===== src/rtl/prog_seq_pkg.sv =====
// Shared types and helpers for the program sequencer.
// Holds the FSM state encoding, default widths and the entry-PC selector.
`timescale 1ns/1ps
package prog_seq_pkg;

    typedef enum logic [2:0] {
        S_IDLE   = 3'd0,
        S_START  = 3'd1,
        S_RUN    = 3'd2,
        S_LATCH  = 3'd3,
        S_FINISH = 3'd4,
        S_ERROR  = 3'd5
    } seq_state_t;

    localparam int PC_W_DEF  = 12;
    localparam int CNT_W_DEF = 12;
    // Widest PC the entry-PC helper can handle.
    localparam int MAX_PC_W  = 32;

    // Returns slot idx of a packed 4-slot entry-PC table whose slots are
    // pc_w bits wide. Only the low pc_w bits of the result are meaningful;
    // callers truncate to their own PC width.
    function automatic logic [MAX_PC_W-1:0] base_of(
        input logic [4*MAX_PC_W-1:0] bases,
        input int                    pc_w,
        input logic [1:0]            idx
    );
        logic [4*MAX_PC_W-1:0] shifted;
        shifted = bases >> (int'(idx) * pc_w);
        return shifted[MAX_PC_W-1:0];
    endfunction

endpackage


===== src/rtl/prog_sequencer_counter.sv =====
// seq_counter: loadable counter that can count down to 0 or up to MAX and
// saturates at both ends. Load has priority over decrement, which has
// priority over increment.
`timescale 1ns/1ps
module seq_counter #(
    parameter int W   = 8,
    parameter int MAX = 255
) (
    input  logic         clk,
    input  logic         rst,
    input  logic         load,
    input  logic [W-1:0] load_val,
    input  logic         dec,
    input  logic         inc,
    output logic [W-1:0] count
);

    // Counter register with saturation at 0 and MAX.
    always_ff @(posedge clk or posedge rst) begin
        if (rst) begin
            count <= '0;
        end else if (load) begin
            count <= load_val;
        end else if (dec) begin
            if (count != '0) count <= count - W'(1);
        end else if (inc) begin
            if (count != W'(MAX)) count <= count + W'(1);
        end
    end

endmodule


===== src/rtl/prog_sequencer.sv =====
// prog_sequencer: runs NUM_PROGS programs on the core one after another.
// For each program it pulses core_start for START_CYCLES cycles with the
// entry PC on core_pc_init, counts run cycles until core_done, and latches
// the count. A run that reaches MAX_CYCLES parks the block in ERROR.
// Optional feature macro: CYCLE_LOG_EN keeps a per-program cycle log
// readable through log_idx/log_count.
// Handshake: go is a level request sampled only in IDLE (and watched for
// its fall in FINISH); core_done is sampled only in RUN; core_start is a
// level held for exactly START_CYCLES cycles per program.
`timescale 1ns/1ps
module prog_sequencer
    import prog_seq_pkg::*;
#(
    parameter int                NUM_PROGS    = 3,
    parameter int                PC_W         = PC_W_DEF,
    parameter logic [4*PC_W-1:0] PROG_BASES   = '0,
    parameter int                START_CYCLES = 2,
    parameter int                MAX_CYCLES   = 4095,
    localparam int               CNT_W        = $clog2(MAX_CYCLES + 1)
) (
    input  logic             clk,
    input  logic             reset,
    input  logic             go,
    input  logic             core_done,
    output logic             core_start,
    output logic [PC_W-1:0]  core_pc_init,
    output logic [1:0]       prog_idx,
    output logic             busy,
    output logic [CNT_W-1:0] cycle_count,
    output logic             all_done,
    output logic             timeout_err,
    input  logic [1:0]       log_idx,
    output logic [CNT_W-1:0] log_count,
    output seq_state_t       state_dbg
);

    localparam int SC_W = $clog2(START_CYCLES + 1);
    localparam int BW   = 4 * MAX_PC_W;
    localparam logic [BW-1:0] BASES_EXT = BW'(PROG_BASES);

    seq_state_t        state, state_next;
    logic [SC_W-1:0]   start_cnt;
    logic [CNT_W-1:0]  run_cnt;
    logic              start_load, start_dec, run_clr, run_inc;
    logic              is_last, run_at_limit;

    assign is_last      = (prog_idx == 2'(NUM_PROGS - 1));
    // run_cnt excludes the current RUN cycle, so the limit is hit when the
    // cycle being counted now is the MAX_CYCLES-th one.
    assign run_at_limit = (run_cnt >= CNT_W'(MAX_CYCLES - 1));

    assign core_pc_init = PC_W'(base_of(BASES_EXT, PC_W, prog_idx));
    assign core_start   = (state == S_START);
    assign busy         = (state == S_START) || (state == S_RUN) || (state == S_LATCH);
    assign timeout_err  = (state == S_ERROR);
    assign state_dbg    = state;

    seq_counter #(.W(SC_W), .MAX(START_CYCLES)) u_start_cnt (
        .clk      (clk),
        .rst      (reset),
        .load     (start_load),
        .load_val (SC_W'(START_CYCLES)),
        .dec      (start_dec),
        .inc      (1'b0),
        .count    (start_cnt)
    );

    seq_counter #(.W(CNT_W), .MAX(MAX_CYCLES)) u_run_cnt (
        .clk      (clk),
        .rst      (reset),
        .load     (run_clr),
        .load_val ('0),
        .dec      (1'b0),
        .inc      (run_inc),
        .count    (run_cnt)
    );

    // State register.
    always_ff @(posedge clk or posedge reset) begin
        if (reset) state <= S_IDLE;
        else       state <= state_next;
    end

    // Next-state and counter control.
    always_comb begin
        state_next = state;
        start_load = 1'b0;
        start_dec  = 1'b0;
        run_clr    = 1'b0;
        run_inc    = 1'b0;
        case (state)
            S_IDLE: begin
                if (go) begin
                    start_load = 1'b1;
                    state_next = S_START;
                end
            end
            S_START: begin
                // core_done is undefined while the core is being started.
                start_dec = 1'b1;
                run_clr   = 1'b1;
                if (start_cnt == SC_W'(1)) state_next = S_RUN;
            end
            S_RUN: begin
                run_inc = 1'b1;
                if (core_done)         state_next = S_LATCH;
                else if (run_at_limit) state_next = S_ERROR;
            end
            S_LATCH: begin
                if (is_last) begin
                    state_next = S_FINISH;
                end else begin
                    start_load = 1'b1;
                    state_next = S_START;
                end
            end
            S_FINISH: begin
                if (!go) state_next = S_IDLE;
            end
            S_ERROR: state_next = S_ERROR;
            default: state_next = S_IDLE;
        endcase
    end

    // Program index, latched cycle count and sequence-complete flag.
    always_ff @(posedge clk or posedge reset) begin
        if (reset) begin
            prog_idx    <= '0;
            cycle_count <= '0;
            all_done    <= 1'b0;
        end else begin
            if (state == S_IDLE && go) begin
                prog_idx <= '0;
                all_done <= 1'b0;
            end
            if (state == S_LATCH) begin
                cycle_count <= run_cnt;
                if (is_last) all_done <= 1'b1;
                else         prog_idx <= prog_idx + 2'd1;
            end
        end
    end

`ifdef CYCLE_LOG_EN
    logic [CNT_W-1:0] log_mem [NUM_PROGS];

    // Per-program cycle log, cleared whenever a new sequence begins.
    always_ff @(posedge clk or posedge reset) begin
        if (reset) begin
            for (int i = 0; i < NUM_PROGS; i++) log_mem[i] <= '0;
        end else if (state == S_IDLE && go) begin
            for (int i = 0; i < NUM_PROGS; i++) log_mem[i] <= '0;
        end else if (state == S_LATCH) begin
            log_mem[prog_idx] <= run_cnt;
        end
    end

    // Combinational log read; indices past the last program read as 0.
    always_comb begin
        log_count = '0;
        if (int'(log_idx) < NUM_PROGS) log_count = log_mem[log_idx];
    end
`else
    logic log_idx_unused;
    assign log_idx_unused = ^log_idx;
    assign log_count      = '0;
`endif

endmodule


===== config.mk =====
export PLATFORM = ihp-sg13g2
export DESIGN_NAME = prog_sequencer
export DESIGN_NICKNAME = d
export VERILOG_FILES = /design/src/rtl/prog_seq_pkg.sv /design/src/rtl/prog_sequencer_counter.sv /design/src/rtl/prog_sequencer.sv
export SDC_FILE = /design/constraint.sdc
export NUM_CORES = 1
export LEC_CHECK = 0
export BUFFER_PORTS_ARGS = -buffer_cell sg13g2_buf_2
export CAP_MARGIN = 10
export CORE_MARGIN = 24
export CORE_UTILIZATION = 55
export DETAILED_ROUTE_END_ITERATION = 12
export PLACE_DENSITY = 0.84
export SLEW_MARGIN = 20
export SYNTH_ARGS = -nofsm -noshare
export SYNTH_HDL_FRONTEND = slang
export SYNTH_SLANG_ARGS = --single-unit
export TNS_END_PERCENT = 20

===== constraint.sdc =====
create_clock -name clk -period 2.37 [get_ports clk]
set_clock_uncertainty 0.05 [all_clocks]
set_input_delay 0.711 -clock clk [delete_from_list [all_inputs] [get_ports clk]]
set_output_delay 0.711 -clock clk [all_outputs]
set_load 0.02 [all_outputs]

==> flow_metrics.tcl <==
set metrics [dict create \
    setup_tns_ns 0 \
    crit_fanout 7 \
    nets 248 \
    cts.hold.buffers_added 0 \
    cts.sinks 32 \
    dp_hpwl_um 4510 \
    end_kind "primary output" \
    wl_per_cell_um 23.5 \
    drive_gt1_share_pct 16.7 \
    hold_viol 0 \
    postCtsSetupRepairBufs 0 \
    peakVddDrop_mv 4.70 \
    wirelength_um 5640 \
    power_density_mw_per_mm2 450 \
    r2r_end "cycle_count[8]$_DFFE_PP0P_" \
    drtPass1Iterations 4 \
    critical_path_class "reg2out" \
    critPathCapture "core_start" \
    fanout_violations 0 \
    fmax_ghz 0.518 \
    synthTopCellsByCount "dfrbpq_1, buf_1, o21ai_1" \
    slew_headroom_pct 87.5 \
    syn_to_final_growth_pct 10.8 \
    grt_pass1_wl_um 9010 \
    holdWs_ns 0.233 \
    hold_path.class "reg2reg" \
    setup_viol_count_final 0 \
    synth_top_area_share_pct 49.2 \
    die_h_um 124 \
    period_minus_slack_ns 1.93 \
    drtIter0Drc 74 \
    synth_top_area_cell "dfrbpq_1" \
    die-area_sq_mm 0.0154 \
    h-tree-depth 3 \
    cts_made_buffers 9 \
    grt_overflow 0 \
    cts_tree "built" \
    rows 19 \
    die_w_um 124 \
    clk_pin_slew_worst_paths_ns 0.04 \
    cp.arrival_ns 1.17 \
    clk_latency_ns 0.22 \
    initial_core_util_pct 58.5 \
    ys.warnings.count 1 \
    ys.flop_type "dfrbpq_1" \
    grt_max_degree 9 \
    track_usage_pct 5.28 \
    cts_buffer_depth 2 \
    ant_nets 0 \
    cap_violations 0 \
    ys_ff_latch 32 \
    n_tap_cell 0 \
    start_kind "flop" \
    slew_violations 0 \
    synth.area.top_cells "dfrbpq_1, buf_1, mux2_1" \
    antenna_found_initial 0 \
    syn-instance-count 203 \
    diodes 0 \
    viasPerCell 5.68 \
    cts-root-buf "buf_4" \
    fin_crit_sh_pct 81.4 \
    path_cells "nor2b_1 -> nand2_1 -> inv_1 -> buf_2" \
    p_leak_nw 134 \
    core-area_sq_mm 0.00545 \
    grt_pass1_vias 1417 \
    rrSetupSlack_ns 0.94 \
    max_slew.worst_pin.slew_ns 0.312 \
    rsz0062_at_grt "false" \
    grt.busiest_layer "Metal2" \
    ios 51 \
    cp_slowest_stage_delay_ns 0.22 \
    reg2reg_depth 5 \
    metal3_usage_pct 8.07 \
    numPortBuffers 24 \
    crit_slowest_cell "dfrbpq_1" \
    r2r-start "state_dbg[1]$_DFFE_PP0P_" \
    critical_path_buf_inv_count 2 \
    startpoint "state_dbg[0]$_DFFE_PP0P_" \
    dr_total_vias 1364 \
    cp_data_required_time_ns 1.61 \
    hold_path_depth 2 \
    synth_area_per_cell_sq_um 15.7 \
    cp.depth 4 \
    ys_seq_area_share_pct 49.2 \
    status "finished, final reports clean" \
    place_congestion 0.491 \
    drc 0 \
    cts_resized 0 \
    use_metal4_pct 0.0894 \
    ys_types 34 \
    syn_area_sq_mm 0.00319 \
    use_metal2_pct 13.6 \
    cp_top_family "simple AND/OR/NAND/NOR gates" \
    yosysMostFrequentCell "dfrbpq_1" \
]
==> worst reg2reg max path: stages (launching register included) <==
cell and delay, ns:
dfrbpq_1 0.23, nor2b_1 0.26, nand2_1 0.24, buf_1 0.20, buf_1 0.18, mux2_1 0.16
==> worst min path at each step <==
stage | startpoint | endpoint | slack, ns
after floorplan | u_start_cnt.count[1]$_DFFE_PP0P_ | u_start_cnt.count[1]$_DFFE_PP0P_ | 0.24
after global placement | cycle_count[11]$_DFFE_PP0P_ | cycle_count[11]$_DFFE_PP0P_ | 0.22
after detailed placement | cycle_count[10]$_DFFE_PP0P_ | cycle_count[10]$_DFFE_PP0P_ | 0.23
after CTS | cycle_count[10]$_DFFE_PP0P_ | cycle_count[10]$_DFFE_PP0P_ | 0.24
after global routing | cycle_count[6]$_DFFE_PP0P_ | cycle_count[6]$_DFFE_PP0P_ | 0.25
final | cycle_count[10]$_DFFE_PP0P_ | cycle_count[10]$_DFFE_PP0P_ | 0.23
==> cells in the final DEF, fill, tap and decap left out, drive strengths merged <==
master   n
mux2    10
or2      3
inv     14
nor2b    2
a22oi    4
nand2   15
and3     3
a21oi   14
nor4     3
nand4    5
dfrbpq  32
nand2b   9
and2     1
nand3b   3
or3      2
buf     44
xnor2    1
and4     1
o21ai   16
nor2    15
nor3     9
a221oi   1
a21o     2
tielo   24
nand3    7
==> registers in the layout, summed over array words and instances (netlist names) <==
name	count
u_start_cnt.count	2
all_done	1
u_run_cnt.count	12
state_dbg	3
cycle_count	12
prog_idx	2
==> kinds of logic (layout without fill, tap and decap cells) <==
group	after synthesis	count (layout)	synth area share (%)
compound gates	37	37	11.2
buf+inv	44	58	10.3
flops	32	32	49.2
mux	10	10	5.81
xor+xnor	1	1	0.456
other cells	1	24	0.228
simple gates	78	78	22.9
==> per-stage QoR <==
| step | util (%) | instance area, sq um | total power, mW | worst slack (ns) | std cells |
|---|---|---|---|---|---|
| after detailed placement | 62.4 | 3400 | 1.34 | 0.666 | 231 |
| after global placement | 62.4 | 3400 | 1.32 | 0.718 | 231 |
| after global routing | 64.8 | 3530 | 1.68 | 0.312 | 240 |
| after floorplan | - | 3350 | 1.23 | 0.847 | 226 |
| after CTS | 64.8 | 3530 | 1.60 | 0.414 | 240 |
| final | 64.8 | 3530 | 1.59 | 0.440 | 240 |
==> cell type report <==
cell class,count,area (sq um)
Clock buffer,9,131
Fill cell,289,1920
Inverter,14,76.2
Multi-Input combinational cell,126,1280
Sequential cell,32,1570
Tie cell,24,174
Timing Repair Buffer,35,298
==> report_power, final <==
| group | switching [mW] | internal, mW |
|---|---|---|
| Sequential | 0.0466 | 0.836 |
| Combinational | 0.282 | 0.168 |
| Clock | 0.117 | 0.138 |
==> routing by layer <==
metal   up-vias  wire [um]
Metal3       27       2510
Metal1      749          -
Metal5        -          0
Metal2      588       3020
Metal4        0        115
(Power assumes the default switching activity.)
